==> config.mk <==
export PLATFORM = ihp-sg13g2
export DESIGN_NAME = spi_route_ctrl_flat
export DESIGN_NICKNAME = d
export VERILOG_FILES = /design/src/rtl/spi_route_ctrl_if.sv /design/src/rtl/spi_route_ctrl.sv /design/src/flat_wrapper.sv
export SDC_FILE = /design/constraint.sdc
export NUM_CORES = 1
export LEC_CHECK = 0
export BUFFER_PORTS_ARGS = -buffer_cell sg13g2_buf_2
export CAP_MARGIN = 0
export CORE_MARGIN = 20
export CORE_UTILIZATION = 58
export DETAILED_ROUTE_END_ITERATION = 8
export GPL_ROUTABILITY_DRIVEN = 0
export PLACE_DENSITY = 0.93
export SYNTH_ARGS = -nofsm -noshare
export SYNTH_HDL_FRONTEND = slang
export SYNTH_SLANG_ARGS = --single-unit
==> constraint.sdc <==
create_clock -name SYS_CLK_IN -period 2.2 [get_ports SYS_CLK_IN]
set_input_delay 0.22 -clock SYS_CLK_IN [delete_from_list [all_inputs] [get_ports SYS_CLK_IN]]
set_output_delay 0.22 -clock SYS_CLK_IN [all_outputs]
set_load 0.005 [all_outputs]
==> src/rtl/spi_route_ctrl_if.sv <==
// spi_route_ctrl_if: host-side and target-side SPI, CRESET, CDONE/INT and
// status signals of the CPLD router, bundled for one port connection.
//   slave  : the router (consumes host/target inputs, drives routed outputs)
//   master : the surrounding host/target environment
interface spi_route_ctrl_if #(
  parameter int unsigned N_CH  = 4,
  parameter int unsigned SEL_W = 2
) ();

  logic              FPGA_SPI_CLK_IN;
  logic              FPGA_SPI_MOSI_IN;
  logic              FPGA_SPI_NSS_IN;
  logic              FPGA_SPI_MISO_OUT;
  logic [SEL_W-1:0]  FPGA_SEL_IN;
  logic [N_CH-1:0]   FPGA_SPI_CLK_OUT;
  logic [N_CH-1:0]   FPGA_SPI_MOSI_OUT;
  logic [N_CH-1:0]   FPGA_SPI_NSS_OUT;
  logic [N_CH-1:0]   FPGA_SPI_MISO_IN;
  logic [N_CH-1:0]   FPGA_SPI_INT_IN;
  logic              FPGA_SPI_INT_OUT;
  logic              FPGA_CRESET_REQ_IN;
  logic [N_CH-1:0]   FPGA_CRESET_OUT;
  logic [N_CH-1:0]   FPGA_CDONE_IN;
  logic [N_CH-1:0]   FPGA_CDONE_OUT;
  logic              FPGA_BUSY_OUT;
  logic              FPGA_TIMEOUT_OUT;

  modport slave (
    input  FPGA_SPI_CLK_IN, FPGA_SPI_MOSI_IN, FPGA_SPI_NSS_IN, FPGA_SEL_IN,
           FPGA_SPI_MISO_IN, FPGA_SPI_INT_IN, FPGA_CRESET_REQ_IN, FPGA_CDONE_IN,
    output FPGA_SPI_MISO_OUT, FPGA_SPI_CLK_OUT, FPGA_SPI_MOSI_OUT, FPGA_SPI_NSS_OUT,
           FPGA_SPI_INT_OUT, FPGA_CRESET_OUT, FPGA_CDONE_OUT, FPGA_BUSY_OUT,
           FPGA_TIMEOUT_OUT
  );

  modport master (
    output FPGA_SPI_CLK_IN, FPGA_SPI_MOSI_IN, FPGA_SPI_NSS_IN, FPGA_SEL_IN,
           FPGA_SPI_MISO_IN, FPGA_SPI_INT_IN, FPGA_CRESET_REQ_IN, FPGA_CDONE_IN,
    input  FPGA_SPI_MISO_OUT, FPGA_SPI_CLK_OUT, FPGA_SPI_MOSI_OUT, FPGA_SPI_NSS_OUT,
           FPGA_SPI_INT_OUT, FPGA_CRESET_OUT, FPGA_CDONE_OUT, FPGA_BUSY_OUT,
           FPGA_TIMEOUT_OUT
  );

endinterface

==> src/rtl/spi_route_ctrl.sv <==
// spi_route_ctrl: routes one host SPI port to one of N_CH FPGA targets.
// The target is chosen by SEL latched when the synchronised NSS goes low;
// routing opens after SETUP_CYC cycles, closes on NSS release or on the
// activity timeout. Also generates per-channel CRESET pulses on host request
// and synchronises CDONE/INT.
// Ports:
//   SYS_CLK_IN  system clock
//   SYS_RST_IN  asynchronous reset, active-high
//   bus         spi_route_ctrl_if.slave (host SPI, per-target SPI, CRESET,
//               CDONE, INT, BUSY and TIMEOUT status)
module spi_route_ctrl #(
  parameter int unsigned N_CH        = 4,
  parameter int unsigned SEL_W       = 2,
  parameter int unsigned SETUP_CYC   = 4,
  parameter int unsigned TIMEOUT_CYC = 65535,
  parameter int unsigned CRESET_CYC  = 200,
  parameter int unsigned CNT_W       = 16
) (
  input logic             SYS_CLK_IN,
  input logic             SYS_RST_IN,
  spi_route_ctrl_if.slave bus
);

  typedef enum logic [2:0] {
    ST_IDLE,
    ST_ARM,
    ST_ACTIVE,
    ST_REJECT,
    ST_TOUT
  } state_e;

  state_e            state_q, state_d;
  logic [CNT_W-1:0]  cnt_q, cnt_d;
  logic [CNT_W-1:0]  crst_cnt_q, crst_cnt_d;
  logic [SEL_W-1:0]  sel_q, sel_d;
  logic [N_CH-1:0]   creset_q, creset_d;
  logic [N_CH-1:0]   nss_out_q, nss_out_d;
  logic              timeout_q, timeout_d;
  logic              busy_q, busy_d;

  // Two-flop synchronisers plus the REQ edge detector history.
  logic              nss_m_q, nss_s_q;
  logic              req_m_q, req_s_q, req_prev_q;
  logic [N_CH-1:0]   int_m_q, int_s_q;
  logic [N_CH-1:0]   cdone_m_q, cdone_s_q;

  logic              sel_in_valid_c;
  logic              crst_run_c;
  logic              req_rise_c;
  logic [N_CH-1:0]   route_hot_c;

  assign sel_in_valid_c = (32'(bus.FPGA_SEL_IN) < N_CH);
  // A pulse is running whenever any CRESET line is held low.
  assign crst_run_c     = (creset_q != '1);
  assign req_rise_c     = req_s_q & ~req_prev_q;

  // State, counters and registered outputs.
  always_ff @(posedge SYS_CLK_IN or posedge SYS_RST_IN) begin
    if (SYS_RST_IN) begin
      state_q    <= ST_IDLE;
      cnt_q      <= '0;
      crst_cnt_q <= '0;
      sel_q      <= '0;
      creset_q   <= '1;
      nss_out_q  <= '1;
      timeout_q  <= 1'b0;
      busy_q     <= 1'b0;
      nss_m_q    <= 1'b1;
      nss_s_q    <= 1'b1;
      req_m_q    <= 1'b0;
      req_s_q    <= 1'b0;
      req_prev_q <= 1'b0;
      int_m_q    <= '0;
      int_s_q    <= '0;
      cdone_m_q  <= '0;
      cdone_s_q  <= '0;
    end else begin
      state_q    <= state_d;
      cnt_q      <= cnt_d;
      crst_cnt_q <= crst_cnt_d;
      sel_q      <= sel_d;
      creset_q   <= creset_d;
      nss_out_q  <= nss_out_d;
      timeout_q  <= timeout_d;
      busy_q     <= busy_d;
      nss_m_q    <= bus.FPGA_SPI_NSS_IN;
      nss_s_q    <= nss_m_q;
      req_m_q    <= bus.FPGA_CRESET_REQ_IN;
      req_s_q    <= req_m_q;
      req_prev_q <= req_s_q;
      int_m_q    <= bus.FPGA_SPI_INT_IN;
      int_s_q    <= int_m_q;
      cdone_m_q  <= bus.FPGA_CDONE_IN;
      cdone_s_q  <= cdone_m_q;
    end
  end

  // Next-state: CRESET pulse generator and routing FSM.
  always_comb begin
    state_d    = state_q;
    cnt_d      = cnt_q;
    crst_cnt_d = crst_cnt_q;
    sel_d      = sel_q;
    creset_d   = creset_q;
    timeout_d  = timeout_q;

    // Requests are only honoured from a quiet IDLE; anything else is dropped.
    if (crst_run_c) begin
      if (crst_cnt_q == CNT_W'(CRESET_CYC - 1)) begin
        creset_d   = '1;
        crst_cnt_d = '0;
      end else begin
        crst_cnt_d = crst_cnt_q + CNT_W'(1);
      end
    end else if ((state_q == ST_IDLE) && nss_s_q && req_rise_c && sel_in_valid_c) begin
      creset_d   = ~(N_CH'(1) << bus.FPGA_SEL_IN);
      crst_cnt_d = '0;
    end

    case (state_q)
      ST_IDLE: begin
        // NSS assertion waits for a running CRESET pulse to finish.
        if (!nss_s_q && !crst_run_c) begin
          sel_d     = bus.FPGA_SEL_IN;
          timeout_d = 1'b0;
          cnt_d     = '0;
          state_d   = sel_in_valid_c ? ST_ARM : ST_REJECT;
        end
      end
      ST_ARM: begin
        if (nss_s_q) begin
          state_d = ST_IDLE;
          cnt_d   = '0;
        end else if (cnt_q == CNT_W'(SETUP_CYC - 1)) begin
          state_d = ST_ACTIVE;
          cnt_d   = '0;
        end else begin
          cnt_d = cnt_q + CNT_W'(1);
        end
      end
      ST_ACTIVE: begin
        if (nss_s_q) begin
          state_d = ST_IDLE;
          cnt_d   = '0;
        end else if ((TIMEOUT_CYC != 0) && (cnt_q == CNT_W'(TIMEOUT_CYC - 1))) begin
          state_d   = ST_TOUT;
          timeout_d = 1'b1;
          cnt_d     = '0;
        end else begin
          cnt_d = cnt_q + CNT_W'(1);
        end
      end
      ST_REJECT, ST_TOUT: begin
        if (nss_s_q) begin
          state_d = ST_IDLE;
        end
      end
      default: state_d = ST_IDLE;
    endcase
  end

  // Registered NSS and BUSY follow the next state so they switch on the transition edge.
  always_comb begin
    nss_out_d = '1;
    if (state_d == ST_ACTIVE) begin
      nss_out_d = ~(N_CH'(1) << sel_d);
    end
    busy_d = (state_d != ST_IDLE) || (creset_d != '1);
  end

  // Combinational data path, open only in ACTIVE.
  assign route_hot_c = (state_q == ST_ACTIVE) ? (N_CH'(1) << sel_q) : '0;

  assign bus.FPGA_SPI_CLK_OUT  = {N_CH{bus.FPGA_SPI_CLK_IN}} & route_hot_c;
  assign bus.FPGA_SPI_MOSI_OUT = {N_CH{bus.FPGA_SPI_MOSI_IN}} & route_hot_c;
  assign bus.FPGA_SPI_MISO_OUT = |(bus.FPGA_SPI_MISO_IN & route_hot_c);
  assign bus.FPGA_SPI_NSS_OUT  = nss_out_q;
  assign bus.FPGA_CRESET_OUT   = creset_q;
  assign bus.FPGA_SPI_INT_OUT  = |int_s_q;
  assign bus.FPGA_CDONE_OUT    = cdone_s_q;
  assign bus.FPGA_BUSY_OUT     = busy_q;
  assign bus.FPGA_TIMEOUT_OUT  = timeout_q;

endmodule

==> src/flat_wrapper.sv <==
// flat-port wrapper written by rule: the top's interface ports become plain ports
module spi_route_ctrl_flat 
#(
  parameter int unsigned N_CH        = 4,
  parameter int unsigned SEL_W       = 2,
  parameter int unsigned SETUP_CYC   = 4,
  parameter int unsigned TIMEOUT_CYC = 65535,
  parameter int unsigned CRESET_CYC  = 200,
  parameter int unsigned CNT_W       = 16
)
  (SYS_CLK_IN, SYS_RST_IN, bus_FPGA_SPI_CLK_IN, bus_FPGA_SPI_MOSI_IN, bus_FPGA_SPI_NSS_IN, bus_FPGA_SEL_IN, bus_FPGA_SPI_MISO_IN, bus_FPGA_SPI_INT_IN, bus_FPGA_CRESET_REQ_IN, bus_FPGA_CDONE_IN, bus_FPGA_SPI_MISO_OUT, bus_FPGA_SPI_CLK_OUT, bus_FPGA_SPI_MOSI_OUT, bus_FPGA_SPI_NSS_OUT, bus_FPGA_SPI_INT_OUT, bus_FPGA_CRESET_OUT, bus_FPGA_CDONE_OUT, bus_FPGA_BUSY_OUT, bus_FPGA_TIMEOUT_OUT);
  spi_route_ctrl_if #(.N_CH(N_CH), .SEL_W(SEL_W)) bus_i ();
  input logic SYS_CLK_IN;
  input logic SYS_RST_IN;
  input wire logic [$bits(bus_i.FPGA_SPI_CLK_IN)-1:0] bus_FPGA_SPI_CLK_IN;
  input wire logic [$bits(bus_i.FPGA_SPI_MOSI_IN)-1:0] bus_FPGA_SPI_MOSI_IN;
  input wire logic [$bits(bus_i.FPGA_SPI_NSS_IN)-1:0] bus_FPGA_SPI_NSS_IN;
  input wire logic [$bits(bus_i.FPGA_SEL_IN)-1:0] bus_FPGA_SEL_IN;
  input wire logic [$bits(bus_i.FPGA_SPI_MISO_IN)-1:0] bus_FPGA_SPI_MISO_IN;
  input wire logic [$bits(bus_i.FPGA_SPI_INT_IN)-1:0] bus_FPGA_SPI_INT_IN;
  input wire logic [$bits(bus_i.FPGA_CRESET_REQ_IN)-1:0] bus_FPGA_CRESET_REQ_IN;
  input wire logic [$bits(bus_i.FPGA_CDONE_IN)-1:0] bus_FPGA_CDONE_IN;
  output wire logic [$bits(bus_i.FPGA_SPI_MISO_OUT)-1:0] bus_FPGA_SPI_MISO_OUT;
  output wire logic [$bits(bus_i.FPGA_SPI_CLK_OUT)-1:0] bus_FPGA_SPI_CLK_OUT;
  output wire logic [$bits(bus_i.FPGA_SPI_MOSI_OUT)-1:0] bus_FPGA_SPI_MOSI_OUT;
  output wire logic [$bits(bus_i.FPGA_SPI_NSS_OUT)-1:0] bus_FPGA_SPI_NSS_OUT;
  output wire logic [$bits(bus_i.FPGA_SPI_INT_OUT)-1:0] bus_FPGA_SPI_INT_OUT;
  output wire logic [$bits(bus_i.FPGA_CRESET_OUT)-1:0] bus_FPGA_CRESET_OUT;
  output wire logic [$bits(bus_i.FPGA_CDONE_OUT)-1:0] bus_FPGA_CDONE_OUT;
  output wire logic [$bits(bus_i.FPGA_BUSY_OUT)-1:0] bus_FPGA_BUSY_OUT;
  output wire logic [$bits(bus_i.FPGA_TIMEOUT_OUT)-1:0] bus_FPGA_TIMEOUT_OUT;
  assign bus_i.FPGA_SPI_CLK_IN = bus_FPGA_SPI_CLK_IN;
  assign bus_i.FPGA_SPI_MOSI_IN = bus_FPGA_SPI_MOSI_IN;
  assign bus_i.FPGA_SPI_NSS_IN = bus_FPGA_SPI_NSS_IN;
  assign bus_i.FPGA_SEL_IN = bus_FPGA_SEL_IN;
  assign bus_i.FPGA_SPI_MISO_IN = bus_FPGA_SPI_MISO_IN;
  assign bus_i.FPGA_SPI_INT_IN = bus_FPGA_SPI_INT_IN;
  assign bus_i.FPGA_CRESET_REQ_IN = bus_FPGA_CRESET_REQ_IN;
  assign bus_i.FPGA_CDONE_IN = bus_FPGA_CDONE_IN;
  assign bus_FPGA_SPI_MISO_OUT = bus_i.FPGA_SPI_MISO_OUT;
  assign bus_FPGA_SPI_CLK_OUT = bus_i.FPGA_SPI_CLK_OUT;
  assign bus_FPGA_SPI_MOSI_OUT = bus_i.FPGA_SPI_MOSI_OUT;
  assign bus_FPGA_SPI_NSS_OUT = bus_i.FPGA_SPI_NSS_OUT;
  assign bus_FPGA_SPI_INT_OUT = bus_i.FPGA_SPI_INT_OUT;
  assign bus_FPGA_CRESET_OUT = bus_i.FPGA_CRESET_OUT;
  assign bus_FPGA_CDONE_OUT = bus_i.FPGA_CDONE_OUT;
  assign bus_FPGA_BUSY_OUT = bus_i.FPGA_BUSY_OUT;
  assign bus_FPGA_TIMEOUT_OUT = bus_i.FPGA_TIMEOUT_OUT;
  spi_route_ctrl #(.N_CH(N_CH), .SEL_W(SEL_W), .SETUP_CYC(SETUP_CYC), .TIMEOUT_CYC(TIMEOUT_CYC), .CRESET_CYC(CRESET_CYC), .CNT_W(CNT_W)) u_core (.SYS_CLK_IN(SYS_CLK_IN), .SYS_RST_IN(SYS_RST_IN), .bus(bus_i));
endmodule
==> metrics.yaml, run 1 <==
cells_and_area:
  mostFrequentLayoutCells: "dfrbpq_1, inv_1, buf_2"
  final_common_cell: "dfrbpq_1"
  antennaDiodeCount: 0
  nFillCells: 437
  areaGrowthSynthToFinish_pct: 16.79
  drive_gt1_share_pct: 13.87
  fin_nets: 457
routing:
  drcViolationCount: 0
  firstDrtPassIters: 4
  vias_per_cell: 6.430
  vias: 2874
  finalWirelength_um: 10530
  ant_nets: 0
  dr.first_iter.drc_count: 228
  wl_per_cell_um: 23.56
power:
  powerDensity_mw_per_mm2: 429.8
  power_mw: 3.102
  p_leak_nw: 227.1
  peakVddDrop_uv: 3796
sta:
  finalHoldViolations: 0
  skew_ps: 3.139
  final.period_utilization_pct: 77.86
  fin_setup_tns_ps: 0
  max_freq_ghz: 0.5838
  maxSlewHeadroom_pct: 81.04
  grt_setup_unrepaired: "no"
  drv_slew: 0
  post-route-min-period_ps: 1713
  finalSetupViolations: 0
  drv_fanout: 1
  worst_pin_slew_ps: 475.4
floorplanning:
  die_h_um: 143.2
  coreArea_mm2: 0.01010
  std_cell_rows: 26
  start_util_pct: 61.21
  boundaryPins: 44
  tapCellCount: 0
  fp.dieW_um: 143.2
  die_area_mm2: 0.02051
placement:
  dp.final_hpwl_um: 7862
  portBuffers: 43
critical_path:
  critPathSlowestCell: "nand4_1"
  cp_slowest_stage_delay_ps: 520
  cp.required_ps: 2410
  crit_path_end_kind: "flop"
  worst_path_dominant_cell_family: "simple AND/OR/NAND/NOR gates"
  crit_type: "reg -> reg"
  cp_num_buf_inv: 1
  path_cells: "nor4_1, nand4_1, inv_1, a21oi_1, mux2_1"
  worstPathArrival_ps: 1930
  worst_setup_path_start_kind: "flop"
  critPathMaxFanout: 8
logic_synthesis:
  synthCells: 354
  yosys_register_bits: 68
  yosysSeqAreaShare_pct: 53.91
  ys_types: 31
  synth_nets: 374
  ys.flop_type: "dfrbpq_1"
  netlist_area_mm2: 0.006180
  avgSynthCellArea_um2: 17.46
  yosysWarnings: 1
worst_hold_path:
  hold_class: "in -> reg"
clock_tree:
  clk_latency_ps: 330
  ctsHtreeMaxLevel: 4
  tritoncts: "done"
  cts.sinks: 68
  cts_root_buf: "buf_4"
  clk_pin_slew_worst_paths_ps: 30
  clock_path_buffers: 2
  cts_made_buffers: 17
run_status:
  violations: "max-fanout violations"
  status: "finished with violations"
global_route:
  first_global_vias: 2691
  grt_usage_pct: 7.069
  grt_antenna_before_repair: 0
  grt.overflow.total: 0
  grt_max_degree: 17
  grt_pass1_wl_um: 16330
job:
  drv_cap: 0
-- cell type report --
| type | instances | area [um^2] | share of cell area (%) |
|---|---|---|---|
| multi-input combinational | 239 | 2513 | 34.82 |
| sequential | 68 | 3331 | 46.15 |
| clock inverter | 12 | 65.32 | 0.9050 |
| clock buffer | 17 | 391.9 | 5.430 |
| inverter | 32 | 174.2 | 2.413 |
| timing repair buffer | 79 | 742.1 | 10.28 |
-- cells in the mapped netlist (4+ instances only) --
| cell | instances | share of area, % |
|---|---|---|
| a21o_1 | 22 | 4.5 |
| a21oi_1 | 7 | 1.0 |
| a221oi_1 | 17 | 4.0 |
| and2_1 | 9 | 1.3 |
| and3_1 | 8 | 1.6 |
| and4_1 | 5 | 1.2 |
| buf_1 | 8 | 0.94 |
| dfrbpq_1 | 68 | 54 |
| inv_1 | 32 | 2.8 |
| mux2_1 | 7 | 2.1 |
| nand2_1 | 30 | 3.5 |
| nand2b_1 | 12 | 1.8 |
| nand3_1 | 17 | 2.5 |
| nand3b_1 | 4 | 0.82 |
| nand4_1 | 13 | 2.3 |
| nor2_1 | 20 | 2.3 |
| nor2b_1 | 4 | 0.59 |
| nor3_1 | 10 | 1.5 |
| nor4_1 | 9 | 1.6 |
| o21ai_1 | 27 | 4.0 |
| or4_1 | 6 | 1.4 |
-- tightest hold or removal path, delay by kind of cell --
kind	cells	cell delay (ps)
buffers and inverters	2	110
AOI/OAI and AO/OA	1	60
-- where the power goes --
part | total (mW) | internal [mW] | switching (mW)
Sequential | 1.89 | 1.81 | 0.0796
Combinational | 0.312 | 0.135 | 0.176
Clock | 0.904 | 0.563 | 0.341
-- routing by layer --
metal | routed length [um] | GRT usage [%] | up-vias
Metal2 | 5590 | 18.75 | 1320
Metal5 | 0 | 0 | -
Metal4 | 239 | 0.04611 | 0
Metal3 | 4700 | 10.48 | 52
Metal1 | - | - | 1502
-- stage by stage --
stage | area [um^2] | std cells | hold slack [ps] | util, % | setup slack [ps]
after CTS | 7218 | 447 | 92.89 | 71.50 | 505.9
after global routing | 7218 | 447 | 94.35 | 71.50 | 353.7
after floorplan | 6180 | 354 | 183.6 | - | 584.5
final | 7218 | 447 | 99.64 | 71.50 | 487.0
after global placement | 6597 | 408 | 184.2 | 65.35 | 576.9
after detailed placement | 6597 | 408 | 184.2 | 65.35 | 514.9
-- worst paths after layout --
| path | from | endpoint | slack, ps | depth (start not counted) |
|---|---|---|---|---|
| min | bus_FPGA_SEL_IN[1] | u_core.bus.FPGA_CRESET_OUT[2] | 100 | 3 |
| min reg2reg | u_core.int_m_q[2] | u_core.int_s_q[2] | 190 | 0 |
| min in group asynchronous | SYS_RST_IN | u_core.bus.FPGA_CDONE_OUT[0] | 150 | 2 |
| max in group asynchronous | SYS_RST_IN | u_core.nss_s_q | 1520 | 4 |
| max reg2reg | u_core.bus.FPGA_CRESET_OUT[0] | u_core.crst_cnt_q[14] | 490 | 5 |
| max | u_core.bus.FPGA_CRESET_OUT[0] | u_core.crst_cnt_q[14] | 490 | 5 |
-- kinds of logic after synthesis --
| group | share of synthesized area (%) |
|---|---|
| buf+inv | 5.432 |
| mux | 2.672 |
| compound gates | 14.03 |
| flops | 53.91 |
| xor+xnor | 0.2349 |
| simple gates | 23.72 |
-- state kept, by name, indices dropped and copies added (netlist names) --
signal                       count
u_core.cnt_q                    16
u_core.nss_s_q                   1
u_core.bus.FPGA_BUSY_OUT         1
u_core.int_m_q                   4
u_core.crst_cnt_q               16
u_core.req_m_q                   1
u_core.bus.FPGA_SPI_NSS_OUT      4
u_core.sel_q                     2
u_core.bus.FPGA_TIMEOUT_OUT      1
u_core.req_prev_q                1
u_core.bus.FPGA_CDONE_OUT        4
u_core.int_s_q                   4
u_core.req_s_q                   1
u_core.bus.FPGA_CRESET_OUT       4
u_core.nss_m_q                   1
u_core.state_q                   3
u_core.cdone_m_q                 4
-- what timing repair did --
item                                   CTS  global route
hold buffers                            10             0
endpoints found under the hold margin   10             0
resized for setup                        0             0
setup buffers                            0             0
(Power assumes the default switching activity.)
==> run 2, diff against run 1 <==
ABC_AREA = 1   (was not set)
CORE_UTILIZATION = 51   (was 58)
PLACE_DENSITY = 0.88   (was 0.93)
clock period = 1.4 ns   (was 2.2 ns; I/O delays follow)
==> metrics.yaml, run 2 <==
run_status:
  status: "finished with violations"
  violations: "max-fanout violations"
clock_tree:
  cts_root_buf: "buf_4"
  tritoncts: "done"
  ctsHtreeMaxLevel: 4  # unchanged
  cts.sinks: 68  # unchanged
  clock_path_buffers: 2  # unchanged
  cts_made_buffers: 17  # unchanged
  clk_latency_ps: 330  # about the same
  clk_pin_slew_worst_paths_ps: 40  # about the same
critical_path:
  worst_setup_path_start_kind: "flop"
  ff2ff_path_depth: 7  # +2
  crit_path_end_kind: "primary output"
  cp.required_ps: 1260  # -1150 ps
  critPathMaxFanout: 5  # -3
  worstPathArrival_ps: 1170  # -760 ps
  crit_type: "reg -> out"
routing:
  finalWirelength_um: 10170  # -3.4%
  ant_nets: 0  # unchanged
  wl_metal4_um: 554  # +130%
  dr.first_iter.drc_count: 160  # -30%
  wl_per_cell_um: 21.46  # -8.9%
  wl_metal2_um: 5699  # +1.9%
  vias_per_cell: 5.713  # -11%
  wl_metal3_um: 3919  # -17%
  drcViolationCount: 0  # unchanged
  vias: 2708  # -5.8%
  firstDrtPassIters: 4  # unchanged
floorplanning:
  start_util_pct: 53.01  # -8.2 points
  std_cell_rows: 27  # +3.8%
  die_h_um: 145.8  # +1.8%
  tapCellCount: 0  # unchanged
  die_area_mm2: 0.02127  # +3.7%
  fp.dieW_um: 145.8  # +1.8%
  boundaryPins: 44  # unchanged
  coreArea_mm2: 0.01078  # +6.8%
placement:
  dp_slack_ps: 117.3  # -397.5 ps
  portBuffers: 43  # unchanged
  place_inst: 431  # +5.6%
  dp.final_hpwl_um: 7364  # -6.3%
logic_synthesis:
  ys.flop_type: "dfrbpq_1"
  netlist_area_mm2: 0.005714  # -7.5%
  ys_top_cells_by_area: "dfrbpq_1, nand2_1, nor2_1"
  synth_top_area_cell: "dfrbpq_1"
  yosysSeqAreaShare_pct: 58.31  # +4.4 points
  avgSynthCellArea_um2: 15.28  # -12%
  yosys_register_bits: 68  # unchanged
  synth_most_common_cell: "nand2_1"
  synthCells: 374  # +5.6%
  ys_top_cells_by_count: "nand2_1, dfrbpq_1, nor2_1"
  yosysWarnings: 1  # unchanged
  yosysTopAreaCellShare_pct: 58.31  # +4.4 points
  ys_types: 24  # -23%
  synth_nets: 394  # +5.3%
sta:
  max_freq_ghz: 0.7629
  drv_slew: 0  # unchanged
  skew_ps: 8.140  # +5.001 ps
  worst_pin_slew_ps: 260.8  # -214.5 ps
  post-route-min-period_ps: 1311
  fin_setup_tns_ps: 0  # unchanged
  final.period_utilization_pct: 93.63
  layout_setup_ws_ps: 89.13  # -397.9 ps
  maxSlewHeadroom_pct: 89.60  # +8.6 points
  drv_fanout: 1  # unchanged
  finalSetupViolations: 0  # unchanged
  holdWs_ps: 28.39  # -71.25 ps
  finalHoldViolations: 0  # unchanged
cells_and_area:
  antennaDiodeCount: 0  # unchanged
  areaGrowthSynthToFinish_pct: 21.34
  final_common_cell: "nand2_1"
  fin_cells: 474  # +6.0%
  drive_gt1_share_pct: 16.88  # +3.0 points
  mostFrequentLayoutCells: "nand2_1, inv_1, dfrbpq_1"
  largestRegisters: "u_core.cnt_q (16), u_core.crst_cnt_q (16)"
  nFillCells: 542  # +24%
  fin_nets: 484  # +5.9%
global_route:
  grt_pass1_wl_um: 16000  # -2.0%
  first_global_vias: 2641  # -1.9%
  grt_max_degree: 17  # unchanged
  grt_antenna_before_repair: 0  # unchanged
  grt_usage_pct: 6.521  # -0.55 points
  grt.overflow.total: 0  # unchanged
power:
  power_mw: 4.126  # +33%
  powerDensity_mw_per_mm2: 595.2  # +38%
  peakVddDrop_uv: 6266  # +65%
  p_leak_nw: 280.8  # +24%
job:
  drv_cap: 0  # unchanged
worst_hold_path:
  hold_class: "in -> reg"
  hold_depth: 3  # unchanged
[run 2: logic make-up after synthesis]
logic type	Yosys count	synth area share [%]
AO/OA/AOI/OAI	32	5.174
XOR/XNOR	2	0.5081
buffers and inverters	63	6.510
flip-flops	68	58.31
AND/OR/NAND/NOR	209	29.50
[run 2: timing repair]
item                                    4_1_cts  5_1_grt
setup buffers                                 0        4
gates resized for setup                       3        8
hold endpoints to repair                     10        0
endpoints found under the setup margin        5       19
hold buffers                                 10        0
[run 2: final cells by class]
| type | instances | area (um^2) | area share (%) |
|---|---|---|---|
| inverters | 60 | 330.2 | 4.763 |
| multi-input cells | 243 | 2079 | 29.99 |
| repair buffers | 74 | 734.8 | 10.60 |
| clock buffers | 17 | 391.9 | 5.653 |
| flip-flops and latches | 68 | 3331 | 48.05 |
| clock inverters | 12 | 65.32 | 0.9422 |
[run 2: final timing paths]
kind	start	endpoint	slack, ps
min in group asynchronous	SYS_RST_IN	u_core.cdone_m_q[3]	70
worst max-delay path	u_core.state_q[1]	bus_FPGA_SPI_CLK_OUT[0]	90
max in group asynchronous	SYS_RST_IN	u_core.bus.FPGA_TIMEOUT_OUT	850
worst min-delay path	bus_FPGA_SEL_IN[0]	u_core.bus.FPGA_CRESET_OUT[1]	30
worst max register to register	u_core.crst_cnt_q[0]	u_core.crst_cnt_q[14]	110
worst min register to register	u_core.nss_m_q	u_core.nss_s_q	190
[run 2: critical path, cell delays in order (launching register included)]
cell and delay (ps):
dfrbpq_1 200, inv_1 90, nor3_2 110, inv_2 90
nor3_2 120, inv_1 70, nor2_1 70, buf_2 90
[run 2: power breakdown]
part / internal [mW] / total, mW / switching [mW]
combinational: 0.0382 / 0.0788 / 0.0406
sequential: 2.60 / 2.61 / 0.00613
clock: 0.884 / 1.44 / 0.554
total: 3.53 / 4.13 / 0.601
[run 2: per-layer routing]
metal,GRT usage (%),share of wire [%]
Metal2,18.03,56
Metal3,9.182,39
Metal4,0,5.4
Metal5,0,0
[run 2: through the flow]
step / utilization (%) / cell area, um^2
2_1_floorplan: - / 5715
5_1_grt: 64.33 / 6933
3_3_place_gp: 57.56 / 6203
6_report: 64.33 / 6933
4_1_cts: 63.47 / 6840
3_5_place_dp: 57.56 / 6203
==> run 3, diff against run 2 <==
REMOVE_ABC_BUFFERS = 1   (was not set)
==> metrics.yaml, run 3 (synthesis gave the netlist of run 2 again) <==
critical_path:
  crit-reg2reg-launch: "u_core.crst_cnt_q[0]"
  worstPathArrival_ps: 1180  # about the same
  crit_start: "u_core.state_q[1]"
  critPathMaxFanout: 5  # unchanged
  regToRegSetupSlack_ps: 90  # -20 ps
  crit_type: "reg -> out"
  worst_setup_path_start_kind: "flop"
  cp.required_ps: 1260  # about the same
  ff2ff_path_depth: 7  # unchanged
  crit_path_end_kind: "primary output"
  reg2reg_to: "u_core.crst_cnt_q[12]"
clock_tree:
  cts.sinks: 68  # unchanged
  ctsHtreeMaxLevel: 4  # unchanged
  clock_path_buffers: 2  # unchanged
  clk_pin_slew_worst_paths_ps: 30  # about the same
  cts_made_buffers: 17  # unchanged
  tritoncts: "done"
  cts_root_buf: "buf_4"
  clk_latency_ps: 330  # about the same
sta:
  post-route-min-period_ps: 1316  # +5.092 ps
  drv_slew: 0  # unchanged
  final.period_utilization_pct: 94.00  # +0.36 points
  holdWs_ps: 46.89  # +18.50 ps
  max_freq_ghz: 0.7599  # -0.39%
  skew_ps: 5.689  # -2.451 ps
  layout_setup_ws_ps: 84.04  # -5.092 ps
  maxSlewHeadroom_pct: 88.63  # -0.97 points
  finalSetupViolations: 0  # unchanged
  finalHoldViolations: 0  # unchanged
  drv_fanout: 1  # unchanged
  worst_pin_slew_ps: 285.1  # +24.26 ps
cells_and_area:
  largestRegisters: "u_core.cnt_q (16), u_core.crst_cnt_q (16)"
  drive_gt1_share_pct: 17.23  # +0.35 points
  antennaDiodeCount: 0  # unchanged
  areaGrowthSynthToFinish_pct: 21.37  # about the same
  final_common_cell: "nand2_1"
  final_area_mm2: 0.006935  # about the same
  mostFrequentLayoutCells: "nand2_1, inv_1, dfrbpq_1"
  fin_nets: 486  # +0.41%
worst_hold_path:
  hold_class: "in -> reg"
  min_to: "u_core.bus.FPGA_CRESET_OUT[1]"
  hold_depth: 3  # unchanged
  hp-start: "bus_FPGA_SEL_IN[0]"
global_route:
  grt_pass1_wl_um: 16680  # +4.3%
  grt.overflow.total: 0  # unchanged
  grt_antenna_before_repair: 0  # unchanged
  grt_max_degree: 17  # unchanged
  grt_usage_pct: 6.905  # +0.38 points
  first_global_vias: 2725  # +3.2%
routing:
  finalWirelength_um: 10770  # +5.9%
  vias: 2852  # +5.3%
  wl_metal2_um: 5963  # +4.6%
  drcViolationCount: 0  # unchanged
  dr.first_iter.drc_count: 181  # +13%
  firstDrtPassIters: 4  # unchanged
  wl_metal3_um: 4179  # +6.6%
  wl_per_cell_um: 22.63  # +5.5%
  ant_nets: 0  # unchanged
  wl_metal4_um: 630  # +14%
  vias_per_cell: 5.992  # +4.9%
run_status:
  violations: "max-fanout violations"
  status: "finished with violations"
power:
  p_leak_nw: 289.8  # +3.2%
  peakVddDrop_uv: 8353  # +33%
  powerDensity_mw_per_mm2: 596.3  # +0.19%
floorplanning:
  die_h_um: 145.8  # unchanged
  std_cell_rows: 27  # unchanged
  die_area_mm2: 0.02127  # unchanged
  boundaryPins: 44  # unchanged
  fp.dieW_um: 145.8  # unchanged
  coreArea_mm2: 0.01078  # unchanged
  start_util_pct: 53.01  # unchanged
  tapCellCount: 0  # unchanged
placement:
  portBuffers: 43  # unchanged
  dp_slack_ps: 83.13  # -34.21 ps
  dp.final_hpwl_um: 7387  # +0.31%
  place_area_mm2: 0.006198  # about the same
job:
  drv_cap: 0  # unchanged
==> run 3: per-layer routing <==
| metal | vias to the layer above | track usage [%] | part of all wire (%) |
|---|---|---|---|
| Metal5 | - | 0 | 0 |
| Metal4 | 0 | 0.1082 | 5.8 |
| Metal3 | 117 | 9.738 | 39 |
| Metal2 | 1308 | 18.96 | 55 |
| Metal1 | 1427 | - | - |
==> run 3: power by group <==
part	internal, mW	total (mW)	switching (mW)
combinational	0.0389	0.0813	0.0423
sequential	2.60	2.61	0.00624
clock	0.886	1.45	0.559
==> run 3: worst max-delay path, stage by stage, from the launching register on <==
cell and delay, ps:
dfrbpq_1 210, inv_2 60, nor3_2 130, inv_2 100
nor3_2 100, nand2_1 90, nand3_1 70, buf_2 90
==> run 3: through the flow <==
stage | setup TNS (ps) | instances | total power, mW | util, %
floorplan | -9216 | 371 | 2.659 | -
global placement | 0 | 431 | 2.693 | 57.51
detailed placement | 0 | 431 | 2.695 | 57.51
CTS | 0 | 470 | 4.148 | 63.33
global route | -25.13 | 476 | 4.252 | 64.34
finish | 0 | 476 | 4.135 | 64.34
==> run 3: area by class of cell <==
| cell class | count | area [um^2] |
|---|---|---|
| inverter | 60 | 332.0 |
| sequential | 68 | 3331 |
| clock buffer | 17 | 391.9 |
| timing repair buffer | 76 | 749.3 |
| clock inverter | 12 | 65.32 |
| multi-input combinational | 243 | 2065 |
| fill | 493 | 3843 |
==> run 3: repair_timing <==
item | 4_1_cts | 5_1_grt
hold buffers | 10 | 0
setup buffers | 0 | 6
hold endpoints to repair | 10 | 0
pin swaps | 0 | 2
setup endpoints to repair | 9 | 23
resized for setup | 1 | 12
==> run 3: worst max path at each step <==
stage | endpoint | slack [ps]
5_1_grt | u_core.crst_cnt_q[12] | -20
3_5_place_dp | u_core.cnt_q[3] | 80
4_1_cts | bus_FPGA_SPI_CLK_OUT[2] | 20
2_1_floorplan | u_core.bus.FPGA_BUSY_OUT | -140
3_3_place_gp | u_core.cnt_q[3] | 90
6_report | bus_FPGA_SPI_MISO_OUT | 80
